This run uses the ASAP7 PDK with modified .lib files. The gates' delay, capacitance and power values were changed, so the results differ from those of the original ASAP7. The other PDK files (.lef, .gds, wire RC) are unchanged.

`config.mk`:
```
export PLATFORM = asap7
export DESIGN_NAME = instruction_fetch
export DESIGN_NICKNAME = d
export VERILOG_FILES = /design/src/rtl/riscv_pkg.sv /design/src/rtl/if_skid_buffer.sv /design/src/rtl/instruction_fetch.sv
export SDC_FILE = /design/constraint.sdc
export NUM_CORES = 1
export LEC_CHECK = 0
export ABC_AREA = 1
export BUFFER_PORTS_ARGS = -buffer_cell BUFx2_ASAP7_75t_R
export CAP_MARGIN = 5
export CELL_PAD_IN_SITES_DETAIL_PLACEMENT = 0
export CELL_PAD_IN_SITES_GLOBAL_PLACEMENT = 1
export CORE_AREA = 1 1 20.1 20.3
export CORNER = TC
export CTS_CLUSTER_SIZE = 10
export DETAILED_ROUTE_END_ITERATION = 8
export DIE_AREA = 0 0 21.1 21.3
export PLACE_DENSITY = 0.7
export SLEW_MARGIN = 10
export SYNTH_ARGS = -nofsm -noshare
export SYNTH_HDL_FRONTEND = slang
export SYNTH_SLANG_ARGS = --single-unit
export TC_NLDM_LIB_FILES = /design/modified/asap7sc7p5t_AO_RVT_TT_nldm_211120.lib /design/modified/asap7sc7p5t_INVBUF_RVT_TT_nldm_220122.lib /design/modified/asap7sc7p5t_OA_RVT_TT_nldm_211120.lib /design/modified/asap7sc7p5t_SIMPLE_RVT_TT_nldm_211120.lib /design/modified/asap7sc7p5t_SEQ_RVT_TT_nldm_220123.lib
```
`constraint.sdc`:
```
# times in ps, capacitances in fF
create_clock -name clk -period 705 [get_ports clk]
set_input_delay 141 -clock clk [delete_from_list [all_inputs] [get_ports clk]]
set_output_delay 141 -clock clk [all_outputs]
set_load 0.5 [all_outputs]
```
`src/rtl/riscv_pkg.sv`:
```
// Shared definitions for the RISC-V core front end.
//   XLEN             : datapath width
//   INSN_NOP         : canonical NOP (addi x0,x0,0), the IF/ID reset contents
//   RESET_PC_DEFAULT : default boot PC
//   fetch_state_t    : fetch FSM states
//   word_align()     : clears the byte-offset bits of an address
package riscv_pkg;

    localparam int XLEN = 32;
    localparam logic [XLEN-1:0] INSN_NOP         = 32'h0000_0013;
    localparam logic [XLEN-1:0] RESET_PC_DEFAULT = 32'h0000_0000;

    typedef enum logic [1:0] {
        S_REQ   = 2'd0,  // ready to issue a request
        S_WAIT  = 2'd1,  // request accepted, response pending
        S_FLUSH = 2'd2   // response pending but belongs to a squashed path
    } fetch_state_t;

    function automatic logic [XLEN-1:0] word_align(input logic [XLEN-1:0] a);
        return {a[XLEN-1:2], 2'b00};
    endfunction

endpackage

```
`src/rtl/if_skid_buffer.sv`:
```
// One-entry {instruction, pc} holding register placed behind the IF/ID register.
// Absorbs the single outstanding fetch response when decode is stalled.
// Ports:
//   clk, rst_n          : clock, async active-low reset
//   load_i              : capture instr_i/pc_i (caller guarantees entry is empty)
//   drain_i             : entry has been moved into IF/ID, mark empty
//   clear_i             : squash the entry (redirect); wins over load/drain
//   instr_i, pc_i       : word and its PC to capture
//   full_o              : entry holds valid data
//   instr_o, pc_o       : stored word and PC
module if_skid_buffer
    import riscv_pkg::*;
(
    input  logic            clk,
    input  logic            rst_n,
    input  logic            load_i,
    input  logic            drain_i,
    input  logic            clear_i,
    input  logic [XLEN-1:0] instr_i,
    input  logic [XLEN-1:0] pc_i,
    output logic            full_o,
    output logic [XLEN-1:0] instr_o,
    output logic [XLEN-1:0] pc_o
);

    logic            full_q,  full_d;
    logic [XLEN-1:0] instr_q, instr_d;
    logic [XLEN-1:0] pc_q,    pc_d;

    always_comb begin
        full_d  = full_q;
        instr_d = instr_q;
        pc_d    = pc_q;
        if (clear_i) begin
            full_d = 1'b0;
        end else if (load_i) begin
            full_d  = 1'b1;
            instr_d = instr_i;
            pc_d    = pc_i;
        end else if (drain_i) begin
            full_d = 1'b0;
        end
    end

    always_ff @(posedge clk or negedge rst_n) begin
        if (!rst_n) begin
            full_q  <= 1'b0;
            instr_q <= INSN_NOP;
            pc_q    <= '0;
        end else begin
            full_q  <= full_d;
            instr_q <= instr_d;
            pc_q    <= pc_d;
        end
    end

    assign full_o  = full_q;
    assign instr_o = instr_q;
    assign pc_o    = pc_q;

endmodule

```
`src/rtl/instruction_fetch.sv`:
```
// Instruction fetch stage: owns the PC, issues one word request at a time to
// instruction memory, and presents fetched words to decode through a stallable
// IF/ID register backed by a one-entry skid buffer. Redirects squash wrong-path
// fetches, including a response still in flight.
// Ports:
//   clk, rst_n                      : clock, async active-low reset
//   imem_req_valid/ready, imem_addr : request channel (addr is word aligned)
//   imem_rsp_valid, imem_rsp_data   : response, must be taken on arrival
//   redirect_valid, redirect_pc     : taken branch / jump target
//   stall                           : decode cannot accept this cycle
//   if_valid, if_instruction, if_pc : IF/ID register contents
module instruction_fetch
    import riscv_pkg::*;
#(
    parameter logic [XLEN-1:0] RESET_PC = RESET_PC_DEFAULT
) (
    input  logic            clk,
    input  logic            rst_n,
    output logic            imem_req_valid,
    input  logic            imem_req_ready,
    output logic [XLEN-1:0] imem_addr,
    input  logic            imem_rsp_valid,
    input  logic [XLEN-1:0] imem_rsp_data,
    input  logic            redirect_valid,
    input  logic [XLEN-1:0] redirect_pc,
    input  logic            stall,
    output logic            if_valid,
    output logic [XLEN-1:0] if_instruction,
    output logic [XLEN-1:0] if_pc
);

    fetch_state_t    state_q, state_d;
    logic [XLEN-1:0] pc_q, pc_d;
    logic [XLEN-1:0] inflight_pc_q, inflight_pc_d;
    logic            if_valid_q, if_valid_d;
    logic [XLEN-1:0] if_instr_q, if_instr_d;
    logic [XLEN-1:0] if_pc_q, if_pc_d;

    logic            skid_full;
    logic [XLEN-1:0] skid_instr, skid_pc;
    logic            skid_load, skid_drain, skid_clear;

    logic            req_hs;
    logic            rsp_take;

    // Requests are held off while the skid is occupied so that a response can
    // always be absorbed somewhere without a ready signal on the return path.
    assign imem_req_valid = (state_q == S_REQ) && !skid_full;
    assign imem_addr      = word_align(pc_q);
    assign req_hs         = imem_req_valid && imem_req_ready;
    // A response is only delivered to decode if it is on the current path.
    assign rsp_take       = (state_q == S_WAIT) && imem_rsp_valid && !redirect_valid;

    always_comb begin
        state_d       = state_q;
        pc_d          = pc_q;
        inflight_pc_d = inflight_pc_q;
        if_valid_d    = if_valid_q;
        if_instr_d    = if_instr_q;
        if_pc_d       = if_pc_q;
        skid_load     = 1'b0;
        skid_drain    = 1'b0;
        skid_clear    = 1'b0;

        case (state_q)
            S_REQ: begin
                if (req_hs) begin
                    state_d       = S_WAIT;
                    inflight_pc_d = pc_q;
                    pc_d          = pc_q + 32'd4;
                end
            end
            S_WAIT: begin
                if (imem_rsp_valid) state_d = S_REQ;
            end
            S_FLUSH: begin
                if (imem_rsp_valid) state_d = S_REQ;
            end
            default: state_d = S_REQ;
        endcase

        // Decode consumes the IF/ID entry; refill from the skid first so the
        // older word always reaches decode before a newer response.
        if (!stall) begin
            if (skid_full) begin
                if_valid_d = 1'b1;
                if_instr_d = skid_instr;
                if_pc_d    = skid_pc;
                skid_drain = 1'b1;
            end else begin
                if_valid_d = 1'b0;
            end
        end

        // Skid can only be full while no request is outstanding, so a response
        // never coincides with a skid drain.
        if (rsp_take) begin
            if (if_valid_q && stall) begin
                skid_load = 1'b1;
            end else begin
                if_valid_d = 1'b1;
                if_instr_d = imem_rsp_data;
                if_pc_d    = inflight_pc_q;
            end
        end

        if (redirect_valid) begin
            pc_d       = word_align(redirect_pc);
            if_valid_d = 1'b0;
            skid_clear = 1'b1;
            case (state_q)
                // A request accepted this edge went to the old address.
                S_REQ:   state_d = req_hs ? S_FLUSH : S_REQ;
                S_WAIT:  state_d = imem_rsp_valid ? S_REQ : S_FLUSH;
                S_FLUSH: state_d = imem_rsp_valid ? S_REQ : S_FLUSH;
                default: state_d = S_REQ;
            endcase
        end
    end

    always_ff @(posedge clk or negedge rst_n) begin
        if (!rst_n) begin
            state_q       <= S_REQ;
            pc_q          <= RESET_PC;
            inflight_pc_q <= RESET_PC;
            if_valid_q    <= 1'b0;
            if_instr_q    <= INSN_NOP;
            if_pc_q       <= RESET_PC;
        end else begin
            state_q       <= state_d;
            pc_q          <= pc_d;
            inflight_pc_q <= inflight_pc_d;
            if_valid_q    <= if_valid_d;
            if_instr_q    <= if_instr_d;
            if_pc_q       <= if_pc_d;
        end
    end

    if_skid_buffer u_skid (
        .clk     (clk),
        .rst_n   (rst_n),
        .load_i  (skid_load),
        .drain_i (skid_drain),
        .clear_i (skid_clear),
        .instr_i (imem_rsp_data),
        .pc_i    (inflight_pc_q),
        .full_o  (skid_full),
        .instr_o (skid_instr),
        .pc_o    (skid_pc)
    );

    assign if_valid       = if_valid_q;
    assign if_instruction = if_instr_q;
    assign if_pc          = if_pc_q;

endmodule

```
`asap7_excerpts/config.mk`:
```
# Some lines of asap7/config.mk
# A value set with ?= is a default, which the design's own settings replace.
export DONT_USE_CELLS          = *x1p*_ASAP7* *xp*_ASAP7*
export DONT_USE_CELLS          += SDF* ICG*
export IO_PLACER_H             ?= M4
export IO_PLACER_V             ?= M5
export PLACE_DENSITY ?= 0.60
export MIN_ROUTING_LAYER       ?= M2
export MIN_CLK_ROUTING_LAYER   ?= M4
export MAX_ROUTING_LAYER       ?= M7
```
`asap7_excerpts/tech.lef`:
```
# Some lines of asap7/lef/asap7_tech_1x_201209.lef
LAYER M1
  TYPE ROUTING ;
  DIRECTION VERTICAL ;
  PITCH 0.036 ;
  WIDTH 0.018 ;
END M1
LAYER M2
  TYPE ROUTING ;
  DIRECTION HORIZONTAL ;
  WIDTH 0.018 ;
  PITCH 0.045 0.036 ;
END M2
LAYER M3
  TYPE ROUTING ;
  DIRECTION VERTICAL ;
  PITCH 0.036 ;
  WIDTH 0.018 ;
END M3
LAYER M4
  TYPE ROUTING ;
  DIRECTION HORIZONTAL ;
  PITCH 0.048 ;
  WIDTH 0.024 ;
END M4
LAYER M5
  TYPE ROUTING ;
  DIRECTION VERTICAL ;
  PITCH 0.048 ;
  WIDTH 0.024 ;
END M5
LAYER M6
  TYPE ROUTING ;
  DIRECTION HORIZONTAL ;
  PITCH 0.064 ;
  WIDTH 0.032 ;
END M6
LAYER M7
  TYPE ROUTING ;
  DIRECTION VERTICAL ;
  PITCH 0.064 ;
  WIDTH 0.032 ;
  TYPE ROUTING ;
  DIRECTION VERTICAL ;
END M7
# Some lines of asap7/lef/asap7sc7p5t_28_R_1x_220121a.lef
SITE asap7sc7p5t
  CLASS CORE ;
  SIZE 0.054 BY 0.270 ;
END asap7sc7p5t
```
`asap7_excerpts/setRC.tcl`:
```
# Some lines of asap7/setRC.tcl
# kohm/um and fF/um, for estimates until the routed wires are extracted.
set_layer_rc -layer M2 -resistance 4.62311E-02 -capacitance 1.84542E-01
set_layer_rc -layer M3 -resistance 3.63251E-02 -capacitance 1.53955E-01
set_layer_rc -layer M4 -resistance 2.03083E-02 -capacitance 1.89434E-01
set_layer_rc -layer M5 -resistance 1.93005E-02 -capacitance 1.71593E-01
set_layer_rc -layer M6 -resistance 1.18619E-02 -capacitance 1.76146E-01
set_layer_rc -layer M7 -resistance 1.25311E-02 -capacitance 1.47030E-01
set_wire_rc -signal -resistance 3.23151E-02 -capacitance 1.73323E-01
set_wire_rc -clock -resistance 5.13971E-02 -capacitance 1.44549E-01
```
`asap7_excerpts/modified/cells.lib`:
```
/* modified .lib (not the original values) */
/* Excerpt of the modified library that the flow read. It holds, for a selection of cell families,
   the type with the most instances after synthesis of the first run. It also covers part of the
   worst setup path after layout of the first run. Some of that path's arcs have their delay table,
   with only the index points near the path's slews and loads. Further tables are examples, with
   their first few index points only. Units and nominal conditions, the same in each file, are given
   once. Everything else is left out. */
/* /design/modified/asap7sc7p5t_AO_RVT_TT_nldm_211120.lib (modified) */
library (asap7sc7p5t_AO_RVT_TT_nldm_211120) {
  delay_model : table_lookup;
  capacitive_load_unit (1,ff);
  leakage_power_unit : "1pW";
  time_unit : "1ps";
  voltage_unit : "1V";
  input_threshold_pct_fall : 50;
  input_threshold_pct_rise : 50;
  nom_voltage : 0.7;
  output_threshold_pct_fall : 50;
  output_threshold_pct_rise : 50;
  slew_lower_threshold_pct_fall : 10;
  slew_lower_threshold_pct_rise : 10;
  slew_upper_threshold_pct_fall : 90;
  slew_upper_threshold_pct_rise : 90;
  lu_table_template (delay_template_7x7_x1) {
    variable_1 : input_net_transition;
    variable_2 : total_output_net_capacitance;
  }
  power_lut_template (power_template_7x7_x1) {
    variable_1 : input_transition_time;
    variable_2 : total_output_net_capacitance;
  }
  cell (AO21x1_ASAP7_75t_R) {
    area : 0.08748;
    leakage_power () {
      value : 59.4532;
    }
    pin (Y) {
      direction : output;
      function : "(A1 * A2) + (B)";
      timing () {
        related_pin : "A1";
        timing_sense : positive_unate;
        timing_type : combinational;
        cell_rise (delay_template_7x7_x1) {
          index_1 ("5, 10, 20");
          index_2 ("0.72, 1.44, 2.88");
          values ( \
            "20.5308, 24.5604, 31.8827", \
            "21.895, 25.9227, 33.2383", \
            "24.4009, 28.4328, 35.7633" \
          );
        }
      }
      internal_power () {
        related_pin : "B";
        when : "(!A1 * !A2)";
        rise_power (power_template_7x7_x1) {
          index_1 ("5, 10");
          index_2 ("0.72, 1.44, 2.88");
          values ( \
            "0.0626646, 0.0651781, 0.0672359", \
            "0.0600854, 0.0624569, 0.0645904" \
          );
        }
      }
    }
    pin (A1) {
      direction : input;
      capacitance : 0.700592;
    }
    pin (A2) {
      direction : input;
      capacitance : 0.718225;
    }
    pin (B) {
      direction : input;
      capacitance : 0.719129;
    }
  }
}
/* /design/modified/asap7sc7p5t_INVBUF_RVT_TT_nldm_220122.lib (modified) */
library (asap7sc7p5t_INVBUF_RVT_TT_nldm_211120) {
  lu_table_template (delay_template_7x7_x1) {
    variable_1 : input_net_transition;
    variable_2 : total_output_net_capacitance;
  }
  cell (BUFx2_ASAP7_75t_R) {
    area : 0.0729;
    leakage_power () {
      value : 75.0343;
    }
    pin (Y) {
      direction : output;
      function : "A";
      timing () {
        related_pin : "A";
        timing_sense : positive_unate;
        timing_type : combinational;
        cell_rise (delay_template_7x7_x1) {
          index_1 ("80, 160, 320");
          index_2 ("1.44, 2.88");
          values ( \
            "54.212, 59.6564", \
            "69.2075, 75.1282", \
            "88.1665, 95.0254" \
          );
        }
      }
    }
    pin (A) {
      direction : input;
      capacitance : 0.475508;
    }
  }
  cell (INVx1_ASAP7_75t_R) {
    area : 0.04374;
    leakage_power () {
      value : 36.8343;
    }
    pin (Y) {
      direction : output;
      function : "!A";
      timing () {
        related_pin : "A";
        timing_sense : negative_unate;
        timing_type : combinational;
        cell_rise (delay_template_7x7_x1) {
          index_1 ("5, 10");
          index_2 ("0.72, 1.44, 2.88");
          values ( \
            "11.7422, 16.7301, 26.4783", \
            "14.7889, 19.747, 29.4319" \
          );
        }
      }
    }
    pin (A) {
      direction : input;
      capacitance : 0.657124;
    }
  }
}
/* /design/modified/asap7sc7p5t_OA_RVT_TT_nldm_211120.lib (modified) */
library (asap7sc7p5t_OA_RVT_TT_nldm_211120) {
  lu_table_template (delay_template_7x7_x1) {
    variable_1 : input_net_transition;
    variable_2 : total_output_net_capacitance;
  }
  cell (OA21x2_ASAP7_75t_R) {
    area : 0.10206;
    leakage_power () {
      value : 160.04;
    }
    pin (Y) {
      direction : output;
      function : "(A1 * B) + (A2 * B)";
      timing () {
        related_pin : "A1";
        timing_sense : positive_unate;
        timing_type : combinational;
        cell_rise (delay_template_7x7_x1) {
          index_1 ("5, 10");
          index_2 ("1.44, 2.88");
          values ( \
            "34.0765, 40.0346", \
            "36.5336, 42.4876" \
          );
        }
      }
    }
    pin (A1) {
      direction : input;
      capacitance : 0.73773;
    }
    pin (A2) {
      direction : input;
      capacitance : 0.777905;
    }
    pin (B) {
      direction : input;
      capacitance : 0.76163;
    }
  }
}
/* /design/modified/asap7sc7p5t_SIMPLE_RVT_TT_nldm_211120.lib (modified) */
library (asap7sc7p5t_SIMPLE_RVT_TT_nldm_211120) {
  lu_table_template (delay_template_7x7_x1) {
    variable_1 : input_net_transition;
    variable_2 : total_output_net_capacitance;
  }
  power_lut_template (power_template_7x7_x1) {
    variable_1 : input_transition_time;
    variable_2 : total_output_net_capacitance;
  }
  cell (AND3x1_ASAP7_75t_R) {
    area : 0.08748;
    leakage_power () {
      value : 48.3648;
    }
    pin (Y) {
      direction : output;
      function : "(A * B * C)";
      timing () {
        related_pin : "A";
        timing_sense : positive_unate;
        timing_type : combinational;
        cell_rise (delay_template_7x7_x1) {
          index_1 ("40, 80");
          index_2 ("11.52, 23.04, 46.08");
          values ( \
            "79.7971, 127.527, 222.796", \
            "87.3444, 135.112, 230.394" \
          );
        }
      }
    }
    pin (A) {
      direction : input;
      capacitance : 0.607448;
    }
    pin (B) {
      direction : input;
      capacitance : 0.569605;
    }
    pin (C) {
      direction : input;
      capacitance : 0.568859;
    }
  }
  cell (NAND2x1_ASAP7_75t_R) {
    area : 0.08748;
    leakage_power () {
      value : 84.849;
    }
    pin (Y) {
      direction : output;
      function : "(!A) + (!B)";
      timing () {
        related_pin : "A";
        timing_sense : negative_unate;
        timing_type : combinational;
        cell_rise (delay_template_7x7_x1) {
          index_1 ("5, 10, 20");
          index_2 ("0.72, 1.44");
          values ( \
            "18.2637, 23.4807", \
            "21.2828, 26.671", \
            "27.7212, 33.0079" \
          );
        }
      }
    }
    pin (A) {
      direction : input;
      capacitance : 1.17832;
    }
    pin (B) {
      direction : input;
      capacitance : 1.17849;
    }
  }
  cell (NOR2x1_ASAP7_75t_R) {
    area : 0.08748;
    leakage_power () {
      value : 72.2153;
    }
    pin (Y) {
      direction : output;
      function : "(!A * !B)";
      timing () {
        related_pin : "A";
        timing_sense : negative_unate;
        timing_type : combinational;
        cell_rise (delay_template_7x7_x1) {
          index_1 ("5, 10");
          index_2 ("0.72, 1.44");
          values ( \
            "12.5348, 16.324", \
            "14.5655, 18.3847" \
          );
        }
      }
      internal_power () {
        related_pin : "B";
        rise_power (power_template_7x7_x1) {
          index_1 ("5, 10");
          index_2 ("0.72, 1.44");
          values ( \
            "0.244047, 0.24883", \
            "0.23631, 0.243669" \
          );
        }
      }
    }
    pin (A) {
      direction : input;
      capacitance : 1.33181;
    }
    pin (B) {
      direction : input;
      capacitance : 1.35285;
    }
  }
  cell (TIEHIx1_ASAP7_75t_R) {
    area : 0.04374;
    leakage_power () {
      value : 0.885601;
    }
    pin (H) {
      direction : output;
      function : "1";
    }
  }
  cell (XOR2x2_ASAP7_75t_R) {
    area : 0.16038;
    leakage_power () {
      value : 181.864;
    }
    pin (Y) {
      direction : output;
      function : "(A * !B) + (!A * B)";
      timing () {
        related_pin : "A";
        timing_sense : positive_unate;
        timing_type : combinational;
        when : "!B";
        cell_rise (delay_template_7x7_x1) {
          index_1 ("5, 10, 20");
          index_2 ("1.44, 2.88, 5.76");
          values ( \
            "26.6529, 31.1731, 38.92", \
            "28.0487, 32.5658, 40.3126", \
            "30.6367, 35.1327, 42.8525" \
          );
        }
      }
    }
    pin (A) {
      direction : input;
      capacitance : 0.920837;
    }
    pin (B) {
      direction : input;
      capacitance : 0.972031;
    }
  }
}
/* /design/modified/asap7sc7p5t_SEQ_RVT_TT_nldm_220123.lib (modified) */
library (asap7sc7p5t_SEQ_RVT_TT_nldm_220123) {
  lu_table_template (delay_template_7x7) {
    variable_1 : input_net_transition;
    variable_2 : total_output_net_capacitance;
  }
  power_lut_template (passive_power_template_7x1) {
    variable_1 : input_transition_time;
  }
  cell (DFFASRHQNx1_ASAP7_75t_R) {
    area : 0.37908;
    leakage_power () {
      value : 279.898;
    }
    pin (QN) {
      direction : output;
      function : "IQN";
      timing () {
        related_pin : "CLK";
        timing_sense : non_unate;
        timing_type : rising_edge;
        cell_rise (delay_template_7x7) {
          index_1 ("20, 40");
          index_2 ("2.88, 5.76, 11.52");
          values ( \
            "87.6174, 105.246, 135.62", \
            "94.585, 112.219, 142.562" \
          );
        }
      }
    }
    pin (CLK) {
      direction : input;
      capacitance : 0.59714;
      internal_power () {
        when : "(!D * !RESETN * !SETN * !QN)";
        rise_power (passive_power_template_7x1) {
          index_1 ("5, 10, 20");
          values ( \
            "0.152198, 0.150542, 0.14776" \
          );
        }
      }
    }
    pin (D) {
      direction : input;
      capacitance : 0.724566;
    }
    pin (RESETN) {
      direction : input;
      capacitance : 0.954329;
    }
    pin (SETN) {
      direction : input;
      capacitance : 1.39249;
    }
    ff (IQN,IQNN) {
      clear : "!SETN";
      clocked_on : "CLK";
      next_state : "!D";
      preset : "!RESETN";
    }
  }
}
```
Results with the modified .lib:
* After elaboration in Yosys (flattened, before gate mapping) *
Cells that the tools add are included.
W data, S select, Z words.

storage, ports and cells
  flip-flop bits (word level) = 196
  word-level logic and storage cells = 61

operators by class
  add/subtract/negate cells = 1
  eq/ne operators = 4
  muxes and demuxes = 30
  bitwise logic cells = 1
  reductions and logical operators = 16

operators by type and width
  operator                 count
  $mux W32                 11
  $add A32 B3 Y32 const B  1
  $mux W1                  12
  $mux W2                  5
  $pmux W2 S2              2
  $reduce_and A2 Y1        4
  $logic_and A1 B1 Y1      5
  $reduce_bool A2 Y1       2
  $ne A3 B1 Y1 const B     1
  $ne A3 B3 Y1 const B     1
  $reduce_bool A3 Y1       1
  $eq A2 B1 Y1 const B     1
  $eq A2 B2 Y1 const B     1
  $logic_not A1 Y1         2
  $logic_not A2 Y1         1
  $reduce_or A2 Y1         1
  $not A1 Y1               1

* Logic depth before layout (Yosys ltp) *
Gate-level depths: netlist of the first run.

  depth after elaboration = 6
  depth in mapped cells = 8
  gate-level depth less buffers = 7

* Hierarchy *
Synthesis of the first run repeated with hierarchy kept, for this count alone.

second synthesis, totals
  cell total of the unflattened synthesis = 1192
  area, all modules = 159.811 um^2

modules (own cells, without submodules)
  module             instances  cells each  area an instance (um^2)  sequential area each (um^2)
  instruction_fetch  1          773         106.449                  48.143
  if_skid_buffer     1          419         53.363                   24.640

* Worst setup path before layout of the first run *
OpenSTA, ideal clock, no wires.

  path type = input to register
  start = input redirect_valid
  end = register if_instr_q[27], in the netlist if_instruction[27]
  library setup time = 32.4 ps
  arrival = 399.7 ps
  required time = 672.6 ps
  path slack = 273.0 ps
  stages on the path = 7
  cells stage by stage = BUFx6f -> INVx4 -> AND4x2 -> BUFx4f -> BUFx2 -> AND3x1 -> AO221x1

between the ends
  cells in the longest elaborated chain, start to end = 3

RTL lines
  element               RTL line                  RTL
  start, declared       instruction_fetch.sv:24   input logic redirect_valid,
  $logic_not A1 Y1      instruction_fetch.sv:52   assign rsp_take = (state_q == S_WAIT) && imem_rsp_valid && !redirect_valid;
  $logic_and A1 B1 Y1   instruction_fetch.sv:52
  $mux W32              instruction_fetch.sv:97   if (rsp_take) begin
  end signal, assigned  instruction_fetch.sv:134  if_instr_q <= if_instr_d;
  end, declared         instruction_fetch.sv:36   logic [XLEN-1:0] if_instr_q, if_instr_d;

No other way between the ends.
A chain may end at the register's enable or synchronous reset.

* Worst setup path after layout of the first run *
  start = register u_skid.full_q, in the netlist u_skid.full_o
  end = output imem_req_valid

between the ends
  cells in the longest elaborated chain, start to end = 2

RTL lines
  element                 RTL line                 RTL
  start, declared         if_skid_buffer.sv:26     logic full_q, full_d;
  start signal, assigned  if_skid_buffer.sv:51     full_q <= full_d;
  $logic_not A1 Y1        instruction_fetch.sv:48  assign imem_req_valid = (state_q == S_REQ) && !skid_full;
  $logic_and A1 B1 Y1     instruction_fetch.sv:48
  end, declared           instruction_fetch.sv:19  output logic imem_req_valid,

No other way between the ends.

* Use of the excerpt's cells after synthesis of the first run *
cells by type
  library cell                   count  area (um^2)
  DFFASRHQNx1                    189    71.646
  NOR2x1                         158    13.822
  INVx1                          134    5.861
  AO21x1                         115    10.060
  AND3x1                         105    9.185
  BUFx2                          37     2.697
  XOR2x2                         16     2.566
  NAND2x1                        6      0.525
  OA21x2                         3      0.306
  TIEHIx1                        1      0.044
  types not in the excerpt (21)  214    27.250
  total                          978    143.963

* Slew, load and delay along the final worst setup path of the first run *
Extracted parasitics: loads include the wires, and delays are computed at the effective capacitance, not at the whole load.

start of the path
  path type = register to output
  launch clock arrival = 137.5 ps

arc by arc
  library cell  pins       edges         input wire delay (ps)  input transition (ps)  fanout  output load (fF)  cell delay (ps)  output arrival (ps)
  DFFASRHQNx1   CLK -> QN  rise -> rise  0.0                    29.9                   4       4.28              99.4             236.9
  AND3x1        A -> Y     rise -> rise  0.6                    66.1                   24      18.02             109.9            347.4
  BUFx2         A -> Y     rise -> rise  2.4                    179.7                  1       1.41              71.4             421.3

at the end point
  arrival = 421.4 ps
  required time = 564.0 ps
  path slack = 142.6 ps

Results with the modified .lib:
==> results of run 1 <==
==> critical path, delay by kind of cell (launching register included) <==
family / cells / cell delay, ps
flip-flops: 1 / 99
buffers and inverters: 1 / 71
AND/OR/NAND/NOR: 1 / 110
==> cells in the final DEF (no fill, tap or decap) <==
master and n:
BUFx4 1, AOI21x1 12, OA21x2 3, AO221x1 63
INVx2 8, DFFASRHQNx1 189, AND2x2 51, TIELOx1 2
NAND2x1 6, NAND2x2 2, AND3x1 105, XOR2x2 16
AO21x2 12, BUFx2 163, INVx3 1, AO22x1 18
BUFx8 1, BUFx3 11, BUFx10 16, INVx5 3
NOR2x1 158, CKINVDCx5p33 1, TIEHIx1 189, BUFx5 1
INVx1 133, AO32x1 1, AND4x2 1, AO21x1 115
INVx6 3, AND4x1 1, AND2x4 1, CKINVDCx6p67 1
AOI22x1 2, AO31x2 11, OAI21x1 1, INVx4 5
BUFx6f 10
==> per-layer routing <==
layer	vias up	track usage [%]	part of all wire, %
M1	3702	-	-
M2	5556	21.1	42
M3	557	16.4	47
M4	80	2.47	9.0
M5	0	2.08	2.1
M6	0	0	0
M7	-	0	0
==> power groups by stage <==
stage | clock network [uW] | registers (uW) | logic, uW
global route | 271 | 299 | 345
global placement | 0 | 299 | 322
detailed placement | 0 | 299 | 324
floorplan | 0 | 294 | 215
CTS | 261 | 294 | 326
finish | 257 | 293 | 322
==> final cells by class <==
cell class / instances / area, sq um / area share, %
clock inverters: 14 / 1.76 / 1.04
tie cells: 191 / 8.35 / 4.94
well taps: 142 / 4.14 / 2.45
repair buffers: 185 / 14.5 / 8.56
flip-flops and latches: 189 / 71.6 / 42.4
clock buffers: 18 / 3.48 / 2.06
inverters: 141 / 6.36 / 3.76
multi-input cells: 579 / 58.8 / 34.8
==> worst paths after layout <==
path / endpoint / slack (ps) / cells past startpoint
setup / recovery: imem_req_valid / 143 / 2
hold / removal: pc_q[6] / 27 / 2
setup reg to reg: pc_q[20] / 179 / 5
hold reg to reg: u_skid.pc_o[26] / 85 / 1
max in group asynchronous: u_skid.instr_o[0] / 464 / 3
min in group asynchronous: if_instruction[6] / 30 / 2
==> logic make-up (layout without fill, tap and decap cells) <==
family,count (synthesis),after routing
flops,189,189
other cells,2,191
compound gates,238,238
simple gates,325,325
xor+xnor,16,16
buf+inv,208,358
==> stage by stage <==
stage,hold WS (ps),area (sq um)
6_report,27.1,169
5_1_grt,15.4,169
4_1_cts,0.307,169
3_5_place_dp,91.7,163
3_3_place_gp,91.7,163
2_1_floorplan,88.3,152
==> flip-flops by register name, summed over array words and instances, names as in the netlist <==
| signal | count |
|---|---|
| if_instruction | 32 |
| u_skid.instr_o | 32 |
| if_pc | 31 |
| inflight_pc_q | 30 |
| pc_q | 30 |
| u_skid.pc_o | 30 |
| state_q | 2 |
| if_valid | 1 |
| u_skid.full_o | 1 |
==> timing repair <==
item / CTS / global route
hold buffers: 0 / 1
endpoints found under the setup margin: 0 / 0
endpoints found under the hold margin: 0 / 5
==> summary.md, run 1 <==
| Metric | Value |
|---|---|
| Number of placement rows | `71` |
| Routed vias/inst | `6.78` |
| DR iter-0 viols | `306` |
| Total Wirelength | `3.16 mm` |
| Clock-pin slew on the worst setup and hold paths | `31 ps` |
| Final hold vios | `0` |
| Final Critical Period | `562 ps` |
| Post-synthesis cell area | `144 sq um` |
| Status | `complete, no violations` |
| CTS Root Cell | `BUFx4` |
| Max transition margin | `16.4%` |
| Crit path largest cell delay | `110 ps` |
| WL M4 | `284 microns` |
| Final ANT Viol Nets | `0` |
| Die Wd | `21.1 microns` |
| Largest family of logic cells by synthesized area | `simple AND/OR/NAND/NOR gates` |
| Ys async rst share | `100%` |
| Final Power | `871 uW` |
| XOR/XNOR Fraction of Synth Area | `1.78%` |
| Worst Setup Path Type | `flip-flop to output port` |
| Count leader, synth | `DFFASRHQNx1` |
| Critical path peak fanout | `24` |
| CP Capture Type | `output port` |
| Yosys reg bits | `189` |
| Setup-failing EPs final | `0` |
| Crit Reg-Reg Startpoint | `u_skid.full_o` |
| Placer congestion estimate | `0.539` |
| Total Routing Usage GR | `8.54%` |
| CP Cell Sequence | `AND3x1, BUFx2` |
| Full die area | `449 sq um` |
| Final global-route overflow total | `0` |
| Adder-cell share of the synthesized area | `0%` |
| Largest net degree at the start of global routing | `55` |
| Largest cells by area after synthesis | `DFFASRHQNx1 50%, NOR2x1 9.6%, AO21x1 7.0%` |
| Sw power | `385 uW` |
| Core Region | `365 sq um` |
| Post-synthesis sequential area ratio | `49.8%` |
| Share of layout cells above drive strength 1 | `24.4%` |
| Yosys Warn Count | `1` |
| First-pass iteration count of the detailed router | `4` |
| # DRC | `0` |
| Sw Ratio | `44.2%` |
| Number of global-route vias before repair | `8,897` |
| Top_reg_cell synth | `DFFASRHQNx1` |
| Worst Tran Pin Value | `268 ps` |
| Unrepaired setup endpoints after global routing | `false` |
| Part of the power in registers | `33.6%` |
| Cell total after placement | `1,424` |
| Final nets | `1,374` |
| Initial Utilization | `39.4%` |
| Fin Setup TNS | `0 ps` |
| Fin crit share | `79.8%` |
| Clk sinks | `189` |
| HP Start | `redirect_pc[6]` |
| Compound-Gate Fraction of Synth Area | `19.2%` |
| Clock Latency Late Sink | `140 ps` |
| Vias | `9,895` |
| First-pass GRT wire length | `4.91 mm` |
| Final WS setup | `143 ps` |
| Synthesis-to-layout area growth | `17.4%` |
| Startpoint types | `flip-flop` |
| Pwr per Cell Area | `5150 nW/um^2` |
| Max H-tree Level | `4` |
| Final non-filler cell total | `1,459` |
| Simple-gate share of the synthesized area | `19.9%` |
| CP arrival | `421 ps` |
| Average cell area after synthesis | `0.147 sq um` |
| TritonCTS clock tree | `done` |
| Share of the synthesized area in the top cell type | `49.8%` |
| Static Leak | `0.0811 uW` |
| Peak supply drop | `2.03 mV` |
| Top post-synthesis cells by count | `189 x DFFASRHQNx1, 158 x NOR2x1, 134 x INVx1` |
| HPWL after DPL | `2.21 mm` |
| Critical path startpoint | `u_skid.full_o` |
| Int Pwr | `486 uW` |
| Post-Syn Instances | `978` |
| Die H | `21.3 microns` |
| Critical Path RT | `564 ps` |
| CTS Buf Count | `17` |
| Layout fillers | `1,932` |
| WL M3 | `1.48 mm` |
| Min-Delay Path Class | `input pin to flip-flop` |
| Wire length on M2 | `1.32 mm` |
| Number of port buffers | `163` |
| Clock Skew | `9.53 ps` |
| Synth unique cells | `31` |
| Critical path's slowest cell | `AND3x1` |
| Pins over their slew limit | `0` |
| Setup bufs post-CTS | `0` |
| Inserted Diodes | `0` |
| Clock power share | `29.5%` |
| # IOs | `168` |
| Fmax | `1780 MHz` |
| Max capacitance violation total | `0` |
| Post-synth top area cell | `DFFASRHQNx1` |
| Final core utilization | `46.3%` |
| Worst slack at placement | `149 ps` |
| Maximum clock insertion buffer count | `2` |
| Post_cts resized | `0` |
| Routed len/inst | `2.16 microns` |
| Combinational Power Share | `36.9%` |
Note: power is estimated with default switching activity, not from simulation.
==> run 2: changes to the inputs <==
==> constraint.sdc (replaced) <==
# times in ps, capacitances in fF
create_clock -name clk -period 540 [get_ports clk]
set_input_delay 108 -clock clk [delete_from_list [all_inputs] [get_ports clk]]
set_output_delay 108 -clock clk [all_outputs]
set_load 0.5 [all_outputs]
Results with the modified .lib:
==> run 2 against run 1 <==
Non-clock buffer count rose by 42. Count of clock-buffer cells in the layout fell by 1. Clock skew rose by 0.90 ps. Total power rose by 31%. Combinational power rose by 33%. Critical path depth rose by 1. Highest routed layer unchanged. Core utilization rose by 0.94 points.
==> summary.md, run 2 (synthesized netlist as in run 1, its figures left out) <==
| Metric | Value |
|---|---|
| Total Routing Usage GR | `8.66% (+0.12 points)` |
| Sw Ratio | `44.4% (+0.20 points)` |
| CTS Root Cell | `BUFx4` |
| Cell total after placement | `1,432 (+0.56%)` |
| Startpoint types | `flip-flop` |
| Final core utilization | `47.2% (+0.94 points)` |
| Full die area | `449 sq um (unchanged)` |
| DR iter-0 viols | `304 (-0.65%)` |
| Int Pwr | `634 uW (+31%)` |
| Clock power share | `29.2% (-0.3 points)` |
| Die Wd | `21.1 microns (unchanged)` |
| Worst Tran Pin Value | `206 ps (-61.4 ps)` |
| CP arrival | `395 ps (-26 ps)` |
| GRT M2 Usage | `21.4% (+0.38 points)` |
| WL M4 | `301 microns (+6.0%)` |
| Initial Utilization | `39.4% (unchanged)` |
| Worst slack at placement | `35.5 ps (-114 ps)` |
| Setup-failing EPs final | `0 (unchanged)` |
| M4 Resource Use GR | `2.92% (+0.44 points)` |
| Maximum clock insertion buffer count | `2 (unchanged)` |
| Clock-pin slew on the worst setup and hold paths | `31 ps (about the same)` |
| M3 Use GR | `16.7% (+0.30 points)` |
| Fin Setup TNS | `0 ps (unchanged)` |
| CP Capture Type | `output port` |
| Sw power | `507 uW (+32%)` |
| Inserted Diodes | `0 (unchanged)` |
| Unrepaired setup endpoints after global routing | `false` |
| Min-Delay Path Class | `input pin to asynchronous set/reset pin` |
| Largest net degree at the start of global routing | `71 (+29%)` |
| Critical path peak fanout | `23 (-4.2%)` |
| Peak supply drop | `2.67 mV (+32%)` |
| First-pass GRT wire length | `5.01 mm (+2.0%)` |
| Final non-filler cell total | `1,501 (+2.9%)` |
| Total Wirelength | `3.20 mm (+1.4%)` |
| Core Region | `365 sq um (unchanged)` |
| Final ANT Viol Nets | `0 (unchanged)` |
| Worst Setup Path Type | `flip-flop to output port` |
| Final Critical Period | `503 ps` |
| Final global-route overflow total | `0 (unchanged)` |
| Max H-tree Level | `4 (unchanged)` |
| Share of layout cells above drive strength 1 | `26.8% (+2.3 points)` |
| Routed len/inst | `2.13 microns (-1.4%)` |
| TritonCTS clock tree | `done` |
| WL M3 | `1.51 mm (+1.5%)` |
| Synthesis-to-layout area growth | `19.8%` |
| HPWL after DPL | `2.23 mm (+0.70%)` |
| Vias | `10,200 (+2.6%)` |
| Final nets | `1,416 (+3.1%)` |
| CTS Buf Count | `17 (unchanged)` |
| Final WS setup | `37.0 ps (-106 ps)` |
| Wire length on M2 | `1.34 mm (+1.1%)` |
| Max capacitance violation total | `0 (unchanged)` |
| Gr busiest metal | `M2` |
| # DRC | `0 (unchanged)` |
| Min Hold Slack | `10.1 ps (-16.9 ps)` |
| Combinational Power Share | `37.4% (+0.5 points)` |
| Status | `complete, no violations` |
| Placer congestion estimate | `0.541 (+0.33%)` |
| Part of the power in registers | `33.5% (about the same)` |
| Number of global-route vias before repair | `9,186 (+3.2%)` |
| Number of placement rows | `71 (unchanged)` |
| Number of port buffers | `163 (unchanged)` |
| Critical Path RT | `432 ps (-132 ps)` |
| Clock Latency Late Sink | `139 ps (about the same)` |
| # IOs | `168 (unchanged)` |
| Final hold vios | `0 (unchanged)` |
| Pwr per Cell Area | `6620 nW/um^2 (+28%)` |
| Fin crit share | `93.1%` |
| First-pass iteration count of the detailed router | `4 (unchanged)` |
| Die H | `21.3 microns (unchanged)` |
| Fmax | `1990 MHz` |
| Pins over their slew limit | `0 (unchanged)` |
| Static Leak | `0.0832 uW (+2.6%)` |
| Commonest non-fill, non-tap cells in the layout | `199 x BUFx2, 189 x DFFASRHQNx1, 189 x TIEHIx1` |
| Clk sinks | `189 (unchanged)` |
| Max transition margin | `35.6% (+19 points)` |
| Commonest non-fill, non-tap cell in the layout | `BUFx2` |
| Routed vias/inst | `6.77 (-0.22%)` |
| Clock Skew | `10.4 ps (+0.904 ps)` |
## run 2: changes by cell type in the layout (fill, tap and decap cells not counted)
cell,before,now
BUFx5,1,0
INVx5,3,2
INVx2,8,9
BUFx3,11,14
INVx4,5,2
BUFx2,163,199
INVx3,1,4
CKINVDCx5p33,1,2
BUFx6f,10,13
## run 2: final cells by class
type	count	area, sq um
sequential	189	71.6
multi-input combinational	579	58.8
fill	1913	193
timing repair buffer	227	17.8
tap	142	4.14
clock inverter	15	2.00
tie	191	8.35
inverter	141	6.36
clock buffer	17	3.37
## run 2: power by group through the flow
stage / logic [uW] / clock network (uW) / registers, uW
3_3_place_gp: 424 / 0 / 390
3_5_place_dp: 427 / 0 / 390
2_1_floorplan: 280 / 0 / 384
4_1_cts: 433 / 338 / 383
6_report: 427 / 333 / 382
5_1_grt: 458 / 350 / 390
## run 2: worst paths after layout
kind / end / depth (start not counted) / slack [ps] / start
worst max-delay path: imem_req_valid / 3 / 37 / u_skid.full_o
worst min-delay path: if_instruction[5] / 2 / 10 / rst_n
worst max register to register: if_instruction[7] / 5 / 72 / state_q[0]
worst min register to register: u_skid.pc_o[26] / 1 / 82 / inflight_pc_q[26]
max in group asynchronous: pc_q[10] / 3 / 349 / rst_n
min in group clk: pc_q[2] / 2 / 10 / redirect_pc[2]
## run 2: stage by stage
step	cell area [sq um]	total power (uW)
floorplan	152	664
CTS	173	1150
global placement	164	814
finish	173	1140
global route	173	1200
detailed placement	164	817
## run 2: metal layers
layer	vias up	part of all wire, %
M1	3786	-
M2	5734	42
M3	571	47
M4	66	9.4
M5	0	1.7
M6	0	0
M7	-	0
## run 2: critical path: stages (launching register included)
cell,delay [ps]
DFFASRHQNx1,97
AND3x1,40
BUFx3,64
BUFx2,54
## run 2: repair_timing
action	4_1_cts	5_1_grt
hold endpoints to repair	80	0
resized for setup	0	0
hold buffers	37	0
setup buffers	0	0
==> run 3: changes to the inputs <==
--- a/config.mk
+++ b/config.mk
@@ -5,16 +5,15 @@
 export SDC_FILE = /design/constraint.sdc
 export NUM_CORES = 1
 export LEC_CHECK = 0
-export ABC_AREA = 1
 export BUFFER_PORTS_ARGS = -buffer_cell BUFx2_ASAP7_75t_R
 export CAP_MARGIN = 5
 export CELL_PAD_IN_SITES_DETAIL_PLACEMENT = 0
 export CELL_PAD_IN_SITES_GLOBAL_PLACEMENT = 1
-export CORE_AREA = 1 1 20.1 20.3
+export CORE_AREA = 1 1 19.6 19.8
 export CORNER = TC
 export CTS_CLUSTER_SIZE = 10
 export DETAILED_ROUTE_END_ITERATION = 8
-export DIE_AREA = 0 0 21.1 21.3
+export DIE_AREA = 0 0 20.6 20.8
 export PLACE_DENSITY = 0.7
 export SLEW_MARGIN = 10
 export SYNTH_ARGS = -nofsm -noshare
Results with the modified .lib:
==> run 3 against run 2 <==
First-iteration DRC count rose by 13%. Final cell count down 1.1%. Core utilization grew 1.9 points. Register-to-register slack worse by 32 ps. Synthesized cell count down 4.5%. Worst hold slack worse by 0.76 ps. Total power decreased by 5.1%. Largest cell class unchanged.
==> summary.md, run 3 <==
| Metric | Value |
|---|---|
| Status | `complete, no violations` |
| Commonest non-fill, non-tap cell in the layout | `BUFx2` |
| Number of global-route vias before repair | `8,724 (-5.0%)` |
| Max capacitance violation total | `0 (unchanged)` |
| WL M4 | `245 microns (-19%)` |
| Top_reg_cell synth | `DFFASRHQNx1` |
| Wire length on M2 | `1.21 mm (-9.3%)` |
| Largest net degree at the start of global routing | `51 (-28%)` |
| Full die area | `428 sq um (-4.7%)` |
| Share of layout cells above drive strength 1 | `35.6% (+8.9 points)` |
| Maximum clock insertion buffer count | `2 (unchanged)` |
| Unrepaired setup endpoints after global routing | `false` |
| Top post-synthesis cells by count | `189 x DFFASRHQNx1, 131 x INVx1, 118 x AO21x1` |
| Placer congestion estimate | `0.542 (+0.26%)` |
| TritonCTS clock tree | `done` |
| Number of port buffers | `163 (unchanged)` |
| Min-Delay Path Class | `input pin to flip-flop` |
| CP Capture Type | `output port` |
| Area of the multi-input gates | `53.2 sq um (-9.6%)` |
| Commonest non-fill, non-tap cells in the layout | `215 x BUFx2, 189 x DFFASRHQNx1, 189 x TIEHIx1` |
| Number of placement rows | `69 (-2.8%)` |
| Synth unique cells | `33 (+6.5%)` |
| Post-synth top area cell | `DFFASRHQNx1` |
| Post-synthesis sequential area ratio | `52.4% (+2.7 points)` |
| Ys async rst share | `100% (unchanged)` |
| Worst Setup Path Type | `flip-flop to output port` |
| Count leader, synth | `DFFASRHQNx1` |
| Worst Tran Pin Value | `192 ps (-14.7 ps)` |
| Final global-route overflow total | `0 (unchanged)` |
| First-pass iteration count of the detailed router | `4 (unchanged)` |
| Max transition margin | `40.2% (+4.6 points)` |
| Final core utilization | `49.1% (+1.9 points)` |
| Total Wirelength | `2.96 mm (-7.6%)` |
| Pwr per Cell Area | `6400 nW/um^2 (-3.3%)` |
| Max H-tree Level | `4 (unchanged)` |
| Yosys reg bits | `189 (unchanged)` |
| Peak supply drop | `2.24 mV (-16%)` |
| Clock Latency Late Sink | `140 ps (+2 ps)` |
| Setup bufs post-CTS | `0 (unchanged)` |
| Yosys Warn Count | `1 (unchanged)` |
| Post-synthesis cell area | `137 sq um (-5.1%)` |
| Final nets | `1,405 (-0.78%)` |
| WL M3 | `1.43 mm (-5.2%)` |
| # IOs | `168 (unchanged)` |
| Final non-filler cell total | `1,485 (-1.1%)` |
| CTS Root Cell | `BUFx4` |
| Layout fillers | `1,865 (-2.5%)` |
| Synthesis-to-layout area growth | `23.9%` |
| Routed vias/inst | `6.50 (-3.9%)` |
| Clock Skew | `9.14 ps (-1.29 ps)` |
| Average cell area after synthesis | `0.146 sq um (-0.64%)` |
| Final ANT Viol Nets | `0 (unchanged)` |
| Core Region | `345 sq um (-5.6%)` |
| Largest cells by area after synthesis | `DFFASRHQNx1 52%, AO21x1 7.6%, NAND2x1 6.5%` |
| Die H | `20.8 microns (-2.3%)` |
| Critical Path RT | `432 ps (about the same)` |
| Total Routing Usage GR | `8.45% (-0.21 points)` |
| Static Leak | `0.0873 uW (+4.9%)` |
| Register area | `71.6 sq um (unchanged)` |
| CTS Buf Count | `17 (unchanged)` |
| Cell total after placement | `1,401 (-2.2%)` |
| Die Wd | `20.6 microns (-2.4%)` |
| Startpoint types | `flip-flop` |
| Clock-pin slew on the worst setup and hold paths | `31 ps (about the same)` |
| First-pass GRT wire length | `4.62 mm (-7.8%)` |
| Final Critical Period | `520 ps (+17.1 ps)` |
| Inserted Diodes | `0 (unchanged)` |
| Fin crit share | `96.3% (+3.2 points)` |
| Fmax | `1920 MHz (-3.3%)` |
| Final hold vios | `0 (unchanged)` |
| Routed len/inst | `1.99 microns (-6.6%)` |
| DR iter-0 viols | `343 (+13%)` |
| Critical path peak fanout | `5 (-78%)` |
| # DRC | `0 (unchanged)` |
| Pins over their slew limit | `0 (unchanged)` |
| Setup-failing EPs final | `0 (unchanged)` |
| Clk sinks | `189 (unchanged)` |
| HPWL after DPL | `2.10 mm (-5.9%)` |
| Fin Setup TNS | `0 ps (unchanged)` |
| Share of the synthesized area in the top cell type | `52.4% (+2.7 points)` |
| Min Hold Slack | `9.35 ps (-0.756 ps)` |
| CP arrival | `412 ps (+17 ps)` |
| Initial Utilization | `39.6% (+0.19 points)` |
| Post-Syn Instances | `934 (-4.5%)` |
| Vias | `9,655 (-4.9%)` |
-- run 3: changes by cell type in the layout (fill, tap and decap cells not counted), moves of 14 or more --
cell,change
AND3x1,-101
AO221x1,-63
AO22x1,-14
AOI21x1,+19
BUFx2,+16
BUFx3,+28
NAND2x1,+95
NOR2x1,-119
OA211x2,+68
OA21x2,+30
OR3x1,+18
OR4x1,+16
XOR2x2,-16
-- run 3: final timing paths --
| kind | from | slack (ps) | cells after the start | end |
|---|---|---|---|---|
| worst max-delay path | state_q[1] | 20 | 3 | imem_req_valid |
| worst min-delay path | redirect_pc[6] | 9 | 3 | pc_q[6] |
| worst max register to register | pc_q[5] | 40 | 5 | pc_q[26] |
| worst min register to register | inflight_pc_q[25] | 76 | 2 | u_skid.pc_o[25] |
| max in group asynchronous | rst_n | 308 | 4 | pc_q[28] |
| min in group asynchronous | rst_n | 28 | 3 | if_instruction[27] |
-- run 3: worst max-delay path: stages, from the launching register on --
cell         delay [ps]
DFFASRHQNx1         104
NAND3x1              84
INVx3                36
BUFx2                47
-- run 3: per-layer routing --
metal | part of all wire [%] | global-route usage, % | vias to the layer above
M1 | - | - | 3656
M2 | 41 | 20.1 | 5399
M3 | 48 | 16.6 | 518
M4 | 8.3 | 2.56 | 82
M5 | 2.3 | 2.12 | 0
M6 | 0 | 0 | 0
M7 | 0 | 0 | -
-- run 3: final cells by class --
class	instances	area share (%)
Multi-Input combinational cell	535	31.4
Timing Repair Buffer	269	12.5
Tap cell	138	2.38
Sequential cell	189	42.3
Clock buffer	17	1.99
Clock inverter	14	1.06
Inverter	132	3.44
Tie cell	191	4.93
-- run 3: power breakdown --
group	internal [uW]	total (uW)	switching [uW]	leakage, uW
Combinational	214	415	201	0.0493
Sequential	290	335	44.7	0.0340
Clock	144	334	190	0.00396
-- run 3: what timing repair did --
action	CTS	global route
endpoints found under the hold margin	118	6
gates resized for setup	0	0
hold buffers	49	4
-- run 3: cell families after synthesis --
kind of cell	share of synthesized area, %
AOI/OAI and AO/OA	20.9
xor gates and xnor gates	1.29
buffers and inverters	8.56
DFF	52.4
other	0.0640
and+or+nand+nor	16.8
-- run 3: through the flow --
stage                     setup WS [ps]  power, uW  instance area [sq um]
after floorplan                    51.8        618                    145
after global placement             53.0        751                    160
after detailed placement           52.7        755                    160
after CTS                          17.1       1090                    169
after global routing               2.42       1130                    169
final                              20.0       1080                    169
